`src/rtl/alkmdseq_pkg.sv`:
```
// Shared definitions for the ALK multiply/divide step sequencer:
// ALPCTL override codes, sequencer state encoding and the opcode select.
package alkpkg;

  localparam logic [9:0] ALP_MULFASTP = 10'h279;
  localparam logic [9:0] ALP_MULFASTN = 10'h269;
  localparam logic [9:0] ALP_DIVFASTP = 10'h26C;
  localparam logic [9:0] ALP_DIVFASTN = 10'h27C;
  localparam logic [9:0] ALP_DIVDA    = 10'h27F;
  localparam logic [9:0] ALP_DIVDS    = 10'h26F;
  localparam logic [9:0] ALP_REM      = 10'h26A;

  typedef enum logic [2:0] {
    ST_IDLE  = 3'd0,
    ST_SETUP = 3'd1,
    ST_LOOP  = 3'd2,
    ST_FIX   = 3'd3,
    ST_REM   = 3'd4
  } state_t;

  // Opcode issued through SETUP and every LOOP cycle; ALK alternates ADD/SUB itself.
  function automatic logic [9:0] seq_opcode(input logic div, input logic neg);
    logic [9:0] code;
    if (div) code = neg ? ALP_DIVFASTN : ALP_DIVFASTP;
    else     code = neg ? ALP_MULFASTN : ALP_MULFASTP;
    return code;
  endfunction

endpackage

```
`src/rtl/alkmdseq_if.sv`:
```
// Microword/ALK-side signal bundle of the multiply/divide sequencer.
// start_h is a request sampled only while idle (and not stalled); there is no
// ready/ack: busy_h high means any start_h is ignored, done_h marks the last override.
interface alkmdseq_if #(
  parameter int N_ITER = 32,
  parameter int CW     = $clog2(N_ITER + 1)
);
  import alkpkg::*;

  logic [9:0]    ualpctl_h;
  logic          start_h;
  logic          div_h;
  logic          neg_h;
  logic          rem_req_h;
  logic          rem_neg_h;
  logic          stall_h;
  logic [9:0]    alpctl_h;
  logic          busy_h;
  logic          done_h;
  logic [CW-1:0] iter_h;
  state_t        state;

  modport master (
    output ualpctl_h, start_h, div_h, neg_h, rem_req_h, rem_neg_h, stall_h,
    input  alpctl_h, busy_h, done_h, iter_h, state
  );

  modport slave (
    input  ualpctl_h, start_h, div_h, neg_h, rem_req_h, rem_neg_h, stall_h,
    output alpctl_h, busy_h, done_h, iter_h, state
  );

endinterface

```
`src/rtl/alkmdseq_iter.sv`:
```
// LOOP step counter: clears to 0, counts while enabled and parks at N_ITER-1.
module alkmditer #(
  parameter int N_ITER = 32,
  parameter int CW     = $clog2(N_ITER + 1)
) (
  input  logic          clk,
  input  logic          rst_n,
  input  logic          clr,
  input  logic          en,
  output logic [CW-1:0] cnt,
  output logic          tc
);

  localparam logic [CW-1:0] TERM = CW'(N_ITER - 1);

  assign tc = (cnt == TERM);

  // Never wraps: terminal count forces the sequencer out of LOOP instead.
  always_ff @(posedge clk or negedge rst_n) begin
    if (!rst_n)           cnt <= '0;
    else if (clr)         cnt <= '0;
    else if (en && !tc)   cnt <= cnt + 1'b1;
  end

endmodule

```
`src/rtl/alkmdseq.sv`:
```
// Multiply/divide step sequencer: overrides the microword ALPCTL with
// SETUP, N_ITER LOOP steps and the divide fix-up/remainder steps.
module alkmdseq
  import alkpkg::*;
#(
  parameter int N_ITER = 32
) (
  input logic       qdclk_l,
  input logic       reset_l,
  alkmdseq_if.slave bus
);

  localparam int CW = $clog2(N_ITER + 1);

  state_t        state, state_nxt;
  logic          div_q, div_nxt;
  logic          neg_q, neg_nxt;
  logic          rem_q, rem_nxt;
  logic          fixneg_q, fixneg_nxt;
  logic          cnt_clr, cnt_en, cnt_tc;
  logic [CW-1:0] cnt;
  logic [9:0]    alpctl;
  logic          busy, done;

  alkmditer #(.N_ITER(N_ITER), .CW(CW)) u_iter (
    .clk   (qdclk_l),
    .rst_n (reset_l),
    .clr   (cnt_clr),
    .en    (cnt_en),
    .cnt   (cnt),
    .tc    (cnt_tc)
  );

  always_ff @(posedge qdclk_l or negedge reset_l) begin
    if (!reset_l) begin
      state    <= ST_IDLE;
      div_q    <= 1'b0;
      neg_q    <= 1'b0;
      rem_q    <= 1'b0;
      fixneg_q <= 1'b0;
    end else begin
      state    <= state_nxt;
      div_q    <= div_nxt;
      neg_q    <= neg_nxt;
      rem_q    <= rem_nxt;
      fixneg_q <= fixneg_nxt;
    end
  end

  // Every transition is gated by stall_h so a stalled cycle repeats exactly.
  always_comb begin
    state_nxt  = state;
    div_nxt    = div_q;
    neg_nxt    = neg_q;
    rem_nxt    = rem_q;
    fixneg_nxt = fixneg_q;
    alpctl     = bus.ualpctl_h;
    busy       = 1'b0;
    done       = 1'b0;
    cnt_clr    = 1'b1;
    cnt_en     = 1'b0;

    case (state)
      ST_IDLE: begin
        if (bus.start_h && !bus.stall_h) begin
          div_nxt   = bus.div_h;
          neg_nxt   = bus.neg_h;
          rem_nxt   = bus.rem_req_h;
          state_nxt = ST_SETUP;
        end
      end

      ST_SETUP: begin
        busy   = 1'b1;
        alpctl = seq_opcode(div_q, neg_q);
        if (!bus.stall_h) state_nxt = ST_LOOP;
      end

      ST_LOOP: begin
        busy    = 1'b1;
        alpctl  = seq_opcode(div_q, neg_q);
        cnt_clr = 1'b0;
        cnt_en  = !bus.stall_h;
        if (!bus.stall_h && cnt_tc) begin
          if (div_q) begin
            fixneg_nxt = bus.rem_neg_h;
            state_nxt  = ST_FIX;
          end else begin
            done      = 1'b1;
            state_nxt = ST_IDLE;
          end
        end
      end

      ST_FIX: begin
        busy   = 1'b1;
        alpctl = fixneg_q ? ALP_DIVDA : ALP_DIVDS;
        if (!bus.stall_h) begin
          done      = !rem_q;
          state_nxt = rem_q ? ST_REM : ST_IDLE;
        end
      end

      ST_REM: begin
        busy   = 1'b1;
        alpctl = ALP_REM;
        if (!bus.stall_h) begin
          done      = 1'b1;
          state_nxt = ST_IDLE;
        end
      end

      default: state_nxt = ST_IDLE;
    endcase
  end

  assign bus.alpctl_h = alpctl;
  assign bus.busy_h   = busy;
  assign bus.done_h   = done;
  assign bus.iter_h   = (state == ST_LOOP) ? cnt : '0;
  assign bus.state    = state;

endmodule

```
`src/flat_wrapper.sv`:
```
// flat-port wrapper written by rule: the top's interface ports become plain ports
module alkmdseq_flat import alkpkg::*;
#(
  parameter int N_ITER = 32
)
  (qdclk_l, reset_l, bus_ualpctl_h, bus_start_h, bus_div_h, bus_neg_h, bus_rem_req_h, bus_rem_neg_h, bus_stall_h, bus_alpctl_h, bus_busy_h, bus_done_h, bus_iter_h, bus_state);
  alkmdseq_if #(.N_ITER(N_ITER)) bus_i ();
  input logic qdclk_l;
  input logic reset_l;
  input wire logic [$bits(bus_i.ualpctl_h)-1:0] bus_ualpctl_h;
  input wire logic [$bits(bus_i.start_h)-1:0] bus_start_h;
  input wire logic [$bits(bus_i.div_h)-1:0] bus_div_h;
  input wire logic [$bits(bus_i.neg_h)-1:0] bus_neg_h;
  input wire logic [$bits(bus_i.rem_req_h)-1:0] bus_rem_req_h;
  input wire logic [$bits(bus_i.rem_neg_h)-1:0] bus_rem_neg_h;
  input wire logic [$bits(bus_i.stall_h)-1:0] bus_stall_h;
  output wire logic [$bits(bus_i.alpctl_h)-1:0] bus_alpctl_h;
  output wire logic [$bits(bus_i.busy_h)-1:0] bus_busy_h;
  output wire logic [$bits(bus_i.done_h)-1:0] bus_done_h;
  output wire logic [$bits(bus_i.iter_h)-1:0] bus_iter_h;
  output wire logic [$bits(bus_i.state)-1:0] bus_state;
  assign bus_i.ualpctl_h = bus_ualpctl_h;
  assign bus_i.start_h = bus_start_h;
  assign bus_i.div_h = bus_div_h;
  assign bus_i.neg_h = bus_neg_h;
  assign bus_i.rem_req_h = bus_rem_req_h;
  assign bus_i.rem_neg_h = bus_rem_neg_h;
  assign bus_i.stall_h = bus_stall_h;
  assign bus_alpctl_h = bus_i.alpctl_h;
  assign bus_busy_h = bus_i.busy_h;
  assign bus_done_h = bus_i.done_h;
  assign bus_iter_h = bus_i.iter_h;
  assign bus_state = bus_i.state;
  alkmdseq #(.N_ITER(N_ITER)) u_core (.qdclk_l(qdclk_l), .reset_l(reset_l), .bus(bus_i));
endmodule
```
`config.mk`:
```
export PLATFORM = asap7
export DESIGN_NAME = alkmdseq_flat
export DESIGN_NICKNAME = d
export VERILOG_FILES = /design/src/rtl/alkmdseq_pkg.sv /design/src/rtl/alkmdseq_if.sv /design/src/rtl/alkmdseq_iter.sv /design/src/rtl/alkmdseq.sv /design/src/flat_wrapper.sv
export SDC_FILE = /design/constraint.sdc
export NUM_CORES = 1
export LEC_CHECK = 0
export ABC_AREA = 1
export BUFFER_PORTS_ARGS = -buffer_cell BUFx2_ASAP7_75t_R
export CELL_PAD_IN_SITES_DETAIL_PLACEMENT = 0
export CELL_PAD_IN_SITES_GLOBAL_PLACEMENT = 1
export CORE_UTILIZATION = 38
export CORNER = WC
export CTS_BUF_LIST = BUFx8_ASAP7_75t_R
export DETAILED_ROUTE_END_ITERATION = 10
export HOLD_SLACK_MARGIN = 15.0
export PLACE_DENSITY_LB_ADDON = 0.1
export SLEW_MARGIN = 20
export SYNTH_ARGS = -nofsm -noshare
export SYNTH_HDL_FRONTEND = slang
export SYNTH_HIERARCHICAL = 1
export SYNTH_MINIMUM_KEEP_SIZE = 0
export SYNTH_SLANG_ARGS = --single-unit
```
`constraint.sdc`:
```
# times in ps, capacitances in fF
create_clock -name qdclk_l -period 396 [get_ports qdclk_l]
set_input_delay 19.8 -clock qdclk_l [delete_from_list [all_inputs] [get_ports qdclk_l]]
set_output_delay 19.8 -clock qdclk_l [all_outputs]
set_load 5 [all_outputs]
```
==> results of run 1 <==
[area by class of cell]
class,instances,area (um2)
sequential,13,4.928
inverter,24,1.400
clock buffer,3,0.5249
tie,13,0.5686
fill,262,19.73
tap,50,1.458
multi-input combinational,98,11.15
timing repair buffer,77,6.124
clock inverter,1,0.04374
[registers in the layout, summed over array words and instances (netlist names)]
name / cells
u_core/rem_q: 1
u_core/bus.state: 3
u_core/fixneg_q: 1
u_core/u_iter/cnt: 6
u_core/div_q: 1
u_core/neg_q: 1
[worst max-delay path: cells and delay by family, from the launching register on]
kind,cells,cell delay [ps]
flops,1,118
buf+inv,4,117
simple gates,3,108
[repair_timing]
action	CTS	global route
hold buffers	7	0
pin swaps	5	5
endpoints found under the setup margin	18	21
setup buffers	11	10
resized for setup	15	2
hold endpoints to repair	17	0
[power by group]
part / total, mW / internal, mW / switching (mW)
Clock: 0.0319 / 0.0205 / 0.0114
Sequential: 0.0436 / 0.0347 / 0.00891
Combinational: 0.271 / 0.115 / 0.156
Total: 0.347 / 0.170 / 0.176
[kinds of logic after synthesis]
kind of cell    after synthesis  share of synthesized area, %
compound gates               28                         18.56
xor+xnor                      1                        0.9031
simple gates                 69                         43.02
flops                        13                         27.75
other cells                   2                        0.4926
buf+inv                      27                         9.278
[layout by cell type, fill, tap and decap left out, drive strengths merged]
cell        n
BUF        80
NAND2      26
INV        25
NOR2       14
DFFASRHQN  13
TIEHI      13
OAI21      12
AND2       10
AND3        8
OA21        6
AOI21       5
OR3         5
NAND3       4
AOI211      2
NOR3        2
XNOR2       1
AO21        1
AOI22       1
OA211       1
[per-stage QoR]
stage          area [um2]  worst slack (ps)  hold slack, ps
5_1_grt             26.20            -37.20           17.91
3_5_place_dp        23.05             12.57           35.91
6_report            26.20            -29.21           15.58
4_1_cts             25.41            -27.67           16.13
2_1_floorplan       18.31             3.742          -8.448
3_3_place_gp        23.05             15.48           34.97
[layer usage]
metal	wire [um]	track usage (%)	up-vias
M7	0	0	-
M6	0	0	0
M5	20	2.400	0
M4	34	2.236	31
M3	187	12.15	76
M2	146	13.92	777
M1	-	-	606
[how the worst max path moves through the flow]
| stage | start | to | slack, ps | depth (start not counted) |
|---|---|---|---|---|
| after floorplan | u_core/bus.state[2] | u_core/u_iter/cnt[2] | 4 | 8 |
| final | u_core/bus.state[1] | bus_alpctl_h[3] | -29 | 7 |
| after global routing | u_core/bus.state[1] | bus_alpctl_h[9] | -37 | 7 |
| after CTS | u_core/bus.state[1] | bus_alpctl_h[9] | -28 | 7 |
| after detailed placement | u_core/bus.state[0] | bus_alpctl_h[0] | 13 | 7 |
| after global placement | u_core/bus.state[0] | bus_alpctl_h[0] | 15 | 7 |
==> results list, run 1 <==
* Maximum fanout along the worst path: 5
- Excluding fillers, the count of instances in the completed layout stands at around 280.
- The worst setup path is of the register to output port kind.
- For this configuration, the core starts out at a cell density of 38.67%.
- Cell type with the largest total area after synthesis: DFFASRHQNx1
* Type of the most critical hold path: input pin to register
- Clock latency on the worst-skew pair, taken at its later pin, is between 60 and 70 ps.
- Horizontal extent of the die: about 8.8 um
- The worst hold path terminates at u_core/fixneg_q.
- After the first detailed-routing iteration, the DRC count stood at 9.
- Most frequent cell after synthesis: NAND2x1
- Worst-case headroom to the max-slew limit: 67.75%
* Vias: roughly 1,500
- The total overflow left after global routing is 0.
- Clock buffer count from CTS: 3
- Die Outline Area: 78.07 um2
* Wire length reported by the detailed router: 388 um
- Post-layout nets: ~250
- Failing checks: negative setup slack
- Overall fraction of global-route tracks in use: 6.311%
* Result of the run: finished, violations left
- Critical path endpoint category: output port
* Cells after Synth: 140
- HPWL reported at the end of detailed placement: 311.7 um
- The commonest cells after synthesis are 17 x NAND2x1, 13 x DFFASRHQNx1, 12 x OAI21x1.
* Sinks on Clock Net: 13
* Max IR drop VDD: 0.002729 V
* Ant diodes: 0
- Maximum achievable frequency: approximately 2400 MHz
- Yosys top cell area share: 27.75%
- Number of buffers on the longest clock path: 2
* Placed cell count: ~250
- Post-Synthesis Cell Area: 17.76 um2
- During synthesis, Yosys emitted a total of 34 warnings.
* Sequential share of the synthesized area: approximately 28%
* Total Negative Setup Slacks: -247.0 ps
- The post-route netlist has 56.77% of its cells at a drive strength greater than 1.
- Cell chain of the critical path: BUFx3 > INVx3 > AND3x4 > NOR2x2 > INVx3 > OR3x1 > BUFx3
* FFs w/ async S/R, synth: 100.0%
- Setup slack on the critical path of the routed design comes to -29.21 ps.
- Port buffering added 38 buffers.
- Measured in cells, the most critical reg-to-reg path has a length of 9.
* Largest net degree at the start of global routing: 14
- Clock-pin slew was measured on the worst setup and hold paths at 20 ps.
* Ratio of final minimum period to clock period: 107.4%
- DR WL/cell: 1.391 um
- Number of slew-limit violations in the final report: 0
- Via count of the first global-routing pass: 1,374
- In this run the clock root is driven by a BUFx8.
- TritonCTS clock tree: built
* Number of core rows: 25
* Final setup vio count: 12
- Height of the die: 8.836 um
* Synth cell types: 27
* Final critical delay including setup and external delays: 425.2 ps
- The first global-routing pass estimated roughly 630 um of wire.
- Using the TritonRoute via totals, the vias-per-cell ratio works out to 5.341.
- On the worst path, the slowest cell contributes a delay of 118 ps.
- Kind of start point of the critical path: register
* DR DRC count: 0
- Worst Path Required: 376 ps
- Between clock sinks in the finished design, the worst skew comes to between 2 and 2.5 ps.
- Antenna-violating nets left: 0
- A synthesized cell averages 0.1268 um2.
* Area Growth Syn to Fin: 47.54%
* Final Total Pwr: 346.8 uW
- At the end of routability-driven placement, the weighted congestion stood at around 0.5.
- Reported leakage power: 311.6 nW
- Initial DRT Pass Iterations: 2
* Final core utilization: 57.05%
* Synthesized flop and latch total: 13
- Worst hold start: bus_rem_neg_h
* RSZ-0062 raised after global routing: yes
- Launch point of the worst reg-to-reg path: u_core/bus.state[0]
- At the worst endpoint, the arrival time is 405 ps.
* Main area contributors after synthesis: DFFASRHQNx1 28%, NAND2x1 8.4%, OAI21x1 7.9%
- Core Box Area: 45.93 um2
* Deepest level of the CTS H-tree: 1
- Reg2reg setup slack: 14 ps
* Actual transition at the worst max-transition pin: 103.2 ps
- The number of endpoints with negative hold slack in the final report came to 0.
- The worst hold path passes through 4 cells.
- Primary flip-flop cell chosen by synthesis mapping: DFFASRHQNx1
- Among all stages on the critical path, the largest delay is contributed by DFFASRHQNx1.
- Max-cap violations: 0
- The endpoint identified for the worst register-to-register timing path is u_core/u_iter/cnt[2].
- Pin placement for this block handled 39 I/O pins.
- Power density cells: 13,240 nW/um2
No activity file was read; power rests on OpenSTA's default activity.
==> run 2: changes to the inputs <==
Settings changed: CORE_UTILIZATION 38 to 37, CTS_BUF_LIST BUFx8_ASAP7_75t_R to default.
==> run 2 against run 1 <==
Compared with the run above:
- the flow still finishes with violations (negative setup slack)
- non-clock buffer count increased by 8
- final cell count increased by 2.9%
- sequential share of layout area decreased by 0.61 points
- critical path depth unchanged
- register-to-register slack got worse by 4 ps
- highest routed layer unchanged
- largest power group unchanged
==> results list, run 2 (synthesized netlist as in run 1, its figures left out) <==
* Final setup vio count: 11 (-1)
- The overall power consumption was 354.4 uW (+2.2%).
- Number of slew-limit violations in the final report: 0 (unchanged)
- Via count of the first global-routing pass: 1,510 (+9.9%)
- The sum of buffers and inverters on the critical path was 3 (-1).
- The total power divided by cell area was 13,090 nW/um2 (-1.1%).
- Number of buffer cells added on primary ports: 38 (unchanged)
* Largest stage delay, worst path: 109 ps (-9 ps)
- Final critical delay including setup and external delays: 423.4 ps (-1.828 ps)
* DR WL/cell: 1.359 um (-2.3%)
- Overall fraction of global-route tracks in use: 6.519% (+0.21 points)
* Reported leakage power: 332.4 nW (+6.7%)
- In the layout the commonest cells are 57 x BUFx2, 25 x BUFx3, 15 x NAND2x1.
- The cell that appears most often on the critical path is NAND2x2.
- The number of nets in the layout was 256 (+3.2%).
- TritonCTS built the clock tree.
- Fraction of layout cells with a size suffix above 1: 59.92% (+3.1 points)
- Ant diodes: 0 (unchanged)
- The routability congestion estimate is 0.5210 (+1.8%).
- The final design area excluding fillers is 27.08 um2 (+3.3%).
* Fin worst setup slack: -27.38 ps (+1.828 ps)
- Cell chain of the critical path: BUFx6f > NAND2x2 > NOR2x2 > INVx4 > NAND2x2 > OR3x1 > BUFx3
* Antenna-violating nets left: 0 (unchanged)
- HPWL reported at the end of detailed placement: 306.4 um (-1.7%)
* Die Outline Area: 79.69 um2 (+2.1%)
* Maximum achievable frequency: 2362 MHz (+0.43%)
- The largest vdd supply drop is 0.002729 V (about the same).
- Result of the run: finished, violations left
- CP Class: register to output port
- The maximum fanout encountered on the critical timing path is 8 (+3).
* Worst Path Required: 376 ps (about the same)
- Max-cap violations: 0 (unchanged)
* Sinks on Clock Net: 13 (unchanged)
* Failing checks: negative setup slack
- u_core/u_iter/cnt holds more flip-flops than any other register.
- The initial standard-cell utilization of the core came to 38.36% (-0.30 points).
* Most frequent standard cell in the layout excluding fill and tap cells: BUFx2
- The worst-case clock skew came to 4.155 ps (+1.935 ps).
- Deepest level of the CTS H-tree: 1 (unchanged)
- Iteration-0 DRC count of the detailed router: 26 (+17)
- Height of the die: 8.927 um (+1.0%)
* Number of buffers on the longest clock path: 2 (unchanged)
* Routed vias/inst: 5.310 (-0.57%)
* Post-placement cell area: 22.98 um2 (-0.32%)
- The number of clock buffers inserted by TritonCTS was 3 (unchanged).
- Largest net degree at the start of global routing: 14 (unchanged)
* Vias: 1,524 (+2.3%)
- The number of endpoints with negative hold slack in the final report is 0 (unchanged).
* Number of core rows: 25 (unchanged)
- The area of the core is 46.29 um2 (+0.79%).
- Ports placed on the boundary: 39 (unchanged)
- Filler-free cell count of the finished design: 287 (+2.9%)
* Largest register FFs: 6 (unchanged)
- The clock latency on the worst-skew pair came to 63 ps (about the same).
- The period utilization came to 106.9% (-0.46 points).
- Kind of start point of the critical path: register
* Endpoint arrival time on the critical path: 404 ps (-2 ps)
- Setup repair after global routing could not meet its margin everywhere.
- Clock-pin transition on the worst setup and hold timing paths: 40 ps (+21 ps)
* CTS Root Cell: BUFx2
- Horizontal extent of the die: 8.927 um (+1.0%)
* DR DRC count: 0 (unchanged)
- In the final layout, the registers with the most flip-flops are u_core/u_iter/cnt x6, u_core/bus.state x3.
- For this design, the slowest cell found on the critical path is DFFASRHQNx1.
* Global-route wire length before repair: 652 um (+4.0%)
- The residual overflow from global routing is 0 (unchanged).
- The number of placed cells counting well taps came to 246 (-0.40%).
* Area Growth Syn to Fin: 52.47%
* Family with the most delay on the worst path: simple AND/OR/NAND/NOR gates
* Wire length reported by the detailed router: 390 um (+0.52%)
- Actual transition at the worst max-transition pin: 105.3 ps (+2.081 ps)
- STA classifies the critical path endpoint as an output port.
* Worst-case headroom to the max-slew limit: 67.10% (-0.65 points)
- The tightest min-delay check is of the input pin to register type.
- Initial DRT Pass Iterations: 3 (+1)
[run 2: cell count changes in the layout (fill, tap and decap cells not counted), moves of 2 or more]
cell,delta
BUFx8,-3
NAND2x1,-2
BUFx6f,+4
NAND2x2,+2
BUFx3,+8
[run 2: layout make-up]
cell class / instances / area [um2]
fillers: 274 / 19.22
inverters: 24 / 1.429
tie cells: 13 / 0.5686
clock buffers: 4 / 0.2916
multi-input cells: 98 / 11.33
well taps: 50 / 1.458
flip-flops and latches: 13 / 4.928
repair buffers: 85 / 7.071
[run 2: path summary, 6_finish.rpt]
kind                            slack, ps            startpoint  depth (start not counted)              endpoint
worst max-delay path                  -27   u_core/bus.state[0]                          7       bus_alpctl_h[6]
worst min-delay path                   22           bus_stall_h                          4   u_core/bus.state[0]
worst max register to register         10  u_core/u_iter/cnt[5]                         10   u_core/bus.state[2]
worst min register to register         83       u_core/fixneg_q                          1       u_core/fixneg_q
max in group asynchronous             341               reset_l                          4  u_core/u_iter/cnt[0]
min in group asynchronous              23               reset_l                          4   u_core/bus.state[0]
[run 2: through the flow]
stage          hold slack [ps]  util [%]  TNS, ps  worst slack, ps
3_3_place_gp             36.84     49.64        0            16.50
2_1_floorplan           -8.448         -        0            3.742
3_5_place_dp             36.65     49.64        0            15.26
4_1_cts                  19.30     56.57   -216.5           -32.21
5_1_grt                  23.48     58.49   -386.5           -43.99
6_report                 22.22     58.49   -219.2           -27.38
[run 2: tightest hold or removal path, stage by stage]
cell	delay (ps)
BUFx2	22
OAI21x1	25
NAND3x1	34
NAND2x2	13
[run 2: routing by layer]
layer	GRT usage (%)	routed length, um
M7	0	0
M4	1.889	25
M6	0	0
M5	2.967	26
M2	13.85	145
M3	12.99	194
[run 2: what timing repair did]
action / 4_1_cts / 5_1_grt
pin swaps: 13 / 17
hold buffers: 11 / 0
hold endpoints to repair: 17 / 0
endpoints found under the setup margin: 18 / 22
gates resized for setup: 21 / 15
setup buffers: 19 / 7
[run 2: power breakdown]
| group | leakage [nW] | switching (mW) | internal, mW |
|---|---|---|---|
| logic | 300 | 0.163 | 0.131 |
| registers | 28.5 | 0.00695 | 0.0344 |
| clock network | 3.77 | 0.0108 | 0.00798 |
==> run 3: changes to the inputs <==
Settings changed: PLACE_DENSITY from default to 0.86, PLACE_DENSITY_LB_ADDON 0.1 to default, RECOVER_POWER from default to 25.
==> run 3 against run 2 <==
Compared with the run above:
- fmax is 0.30% higher
- sequential power rose by 3%
- sequential share of layout area up 0.55 points
- the flow still finishes with violations (negative setup slack)
- highest routed layer unchanged
- critical path type unchanged
- via count down 1.9%
- design area fell by 2.9%
- utilization down 1.7 points
- setup slack better by 1.3 ps
- largest power group unchanged
- clock skew increased by 0.85 ps
==> results list, run 3 (synthesized netlist as in run 1, its figures left out) <==
- The half-perimeter wire length after detailed placement was 287.4 um (-6.2%).
- Ports placed on the boundary: 39 (unchanged)
- The worst-case clock skew was 5.007 ps (+0.8518 ps).
* Worst Path Required: 376 ps (about the same)
- Maximum achievable frequency: 2369 MHz (+0.30%)
* Final Total Pwr: 332.4 uW (-6.2%)
- Largest register by flop count: u_core/u_iter/cnt
- The area of the core was 46.29 um2 (unchanged).
* Horizontal extent of the die: 8.927 um (unchanged)
- The number of nets in the layout is 251 (-2.0%).
- Actual transition at the worst max-transition pin: 102.3 ps (-2.944 ps)
* Endpoint arrival time on the critical path: 402 ps (about the same)
- The height of the die is 8.927 um (unchanged).
- Overall fraction of global-route tracks in use: 5.614% (-0.90 points)
- STA classifies the critical path endpoint as an output port.
* Final RePlAce weighted congestion: 0.4848 (-6.9%)
* Initial DRT Pass Iterations: 2 (-1)
- The largest vdd supply drop was 0.002638 V (-3.3%).
* Number of core rows: 25 (unchanged)
- Reported leakage power: 310.8 nW (-6.5%)
* Proportion of total power due to net switching: 52.05% (+0.96 points)
- Ratio of final minimum period to clock period: 106.6% (-0.32 points)
- The internal cell power is 159.0 uW (-8.1%).
- The initial standard-cell utilization of the core came to 38.36% (unchanged).
* Area Growth Syn to Fin: 48.03%
- The routed wirelength normalized by instance count is 1.227 um (-9.7%).
- Final setup vio count: 18 (+7)
* Result of the run: finished, violations left
- Sequential share of power: 12.9% (+1.2 points)
* Net switching component of the power: 173.0 uW (-4.5%)
- The total wire length after detailed routing was 346 um (-11%).
- The residual overflow from global routing came to 0 (unchanged).
- The library cell used most frequently in the layout, excluding fill and tap cells, is BUFx2.
- The max-slew violation count came to 0 (unchanged).
- The number of flip-flops in the largest register is 6 (unchanged).
- Combinational power share: 79.9% (-3.1 points)
- The number of max-cap violations came to 0 (unchanged).
- The number of endpoints with negative hold slack in the final report is 0 (unchanged).
* Iteration-0 DRC count of the detailed router: 2 (-92%)
* CTS Root Cell: BUFx2
- Ant diodes: 0 (unchanged)
- The worst reg2reg path depth came to 7 (-3).
- RSZ-0062 raised after global routing: yes
- The least setup slack across all paths after layout was -26.10 ps (+1.283 ps).
- The via density per instance is 5.301 (-0.16%).
- The total power divided by cell area was 12,640 nW/um2 (-3.4%).
- The final-layout fill cell count was 269 (-1.8%).
- Post-placement cell area: 22.83 um2 (-0.63%)
- Kind of start point of the critical path: register
- Antenna-violating nets left: 0 (unchanged)
- Post-Layout Inst Area: 26.29 um2 (-2.9%)
- DR DRC count: 0 (unchanged)
* Sinks on Clock Net: 13 (unchanged)
- The largest registers in the layout are u_core/u_iter/cnt x6, u_core/bus.state x3.
* Type of the most critical hold path: input pin to register
- TritonCTS built the clock tree.
- The via total after detailed routing came to 1,495 (-1.9%).
* Commonest non-fill, non-tap cells in the layout: 65 x BUFx2, 16 x BUFx3, 15 x NAND2x1
* Hold depth: 4 (unchanged)
- The power share of the clock group came to 7.2% (+1.9 points).
- Deepest level of the CTS H-tree: 1 (unchanged)
- Number of buffer cells added on primary ports: 38 (unchanged)
* Number of buffers on the longest clock path: 2 (unchanged)
* Clock buffer count from CTS: 3 (unchanged)
- The time the worst path needs with I/O delays and setup is 422.1 ps (-1.283 ps).
- Die Outline Area: 79.69 um2 (unchanged)
- The checks that failed: negative setup slack.
- Clock-pin transition on the worst setup and hold timing paths: 35 ps (-5 ps)
- CP Class: register to output port
- Final core utilization: 56.79% (-1.7 points)
- The relative slew slack is 68.02% (+0.92 points).
* Clock insertion delay at the later pin of the skew report: 61 ps (-2 ps)
* Fraction of layout cells with a size suffix above 1: 59.05% (-0.86 points)
* Maximum fanout along the worst path: 4 (-4)
* Global-route wire length before repair: 569 um (-13%)
* Via count of the first global-routing pass: 1,392 (-7.8%)
- Largest net degree at the start of global routing: 14 (unchanged)
==> run 3: changes by cell type in the layout (fill, tap and decap cells not counted) <==
| cell | delta |
|---|---|
| BUFx6f | -6 |
| BUFx4f | +1 |
| BUFx2 | +8 |
| INVx2 | +1 |
| BUFx3 | -9 |
| INVx4 | -1 |
| BUFx10 | +1 |
==> run 3: worst paths after layout <==
| path | from | end | slack, ps |
|---|---|---|---|
| setup / recovery | u_core/bus.state[2] | bus_alpctl_h[4] | -26 |
| hold / removal | bus_stall_h | u_core/bus.state[0] | 22 |
| setup reg to reg | u_core/bus.state[2] | u_core/bus.state[1] | 15 |
| hold reg to reg | u_core/fixneg_q | u_core/fixneg_q | 82 |
| max in group asynchronous | reset_l | u_core/bus.state[0] | 339 |
| min in group asynchronous | reset_l | u_core/u_iter/cnt[1] | 27 |
==> run 3: per-stage QoR <==
stage          setup WS (ps)  cells  hold slack, ps  setup TNS [ps]
6_report              -26.10    282           22.31          -234.6
5_1_grt               -39.25    282           21.51          -480.8
4_1_cts               -29.85    272           21.27          -304.2
3_5_place_dp           14.39    244           35.04               0
3_3_place_gp           15.26    244           35.26               0
2_1_floorplan          3.742    151          -8.448               0
==> run 3: cell type report <==
| class | count | area [um2] | share of cell area, % |
|---|---|---|---|
| sequential | 13 | 4.928 | 18.75 |
| multi-input combinational | 98 | 11.33 | 43.10 |
| tap | 50 | 1.458 | 5.546 |
| timing repair buffer | 80 | 6.182 | 23.52 |
| inverter | 24 | 1.400 | 5.324 |
| tie | 13 | 0.5686 | 2.163 |
| clock buffer | 4 | 0.4228 | 1.608 |
==> run 3: critical path, stage by stage, from the launching register on <==
cell and delay [ps]:
DFFASRHQNx1 128, BUFx3 53, NOR2x2 31, NOR2x2 23, AND2x4 38, INVx3 15
OAI21x1 14, BUFx3 38
==> run 3: metal layers <==
layer	wire length, um	global-route usage [%]	up-vias
M7	0	0	-
M5	26	2.857	0
M2	122	11.77	777
M6	0	0	0
M1	-	-	612
M3	171	10.96	74
M4	26	1.836	32
==> run 3: timing repair <==
item,4_1_cts,5_1_grt
setup buffers,13,10
hold buffers,11,0
pin swaps,3,3
hold endpoints to repair,17,0
endpoints found under the setup margin,18,21
gates resized for setup,17,6
==> run 3: power by group through the flow <==
stage / Clock (mW) / Sequential [mW] / Combinational, mW
floorplan: 0 / 0.0477 / 0.185
global placement: 0 / 0.0472 / 0.228
detailed placement: 0 / 0.0472 / 0.228
CTS: 0.0247 / 0.0429 / 0.260
global route: 0.0256 / 0.0434 / 0.277
finish: 0.0240 / 0.0428 / 0.266
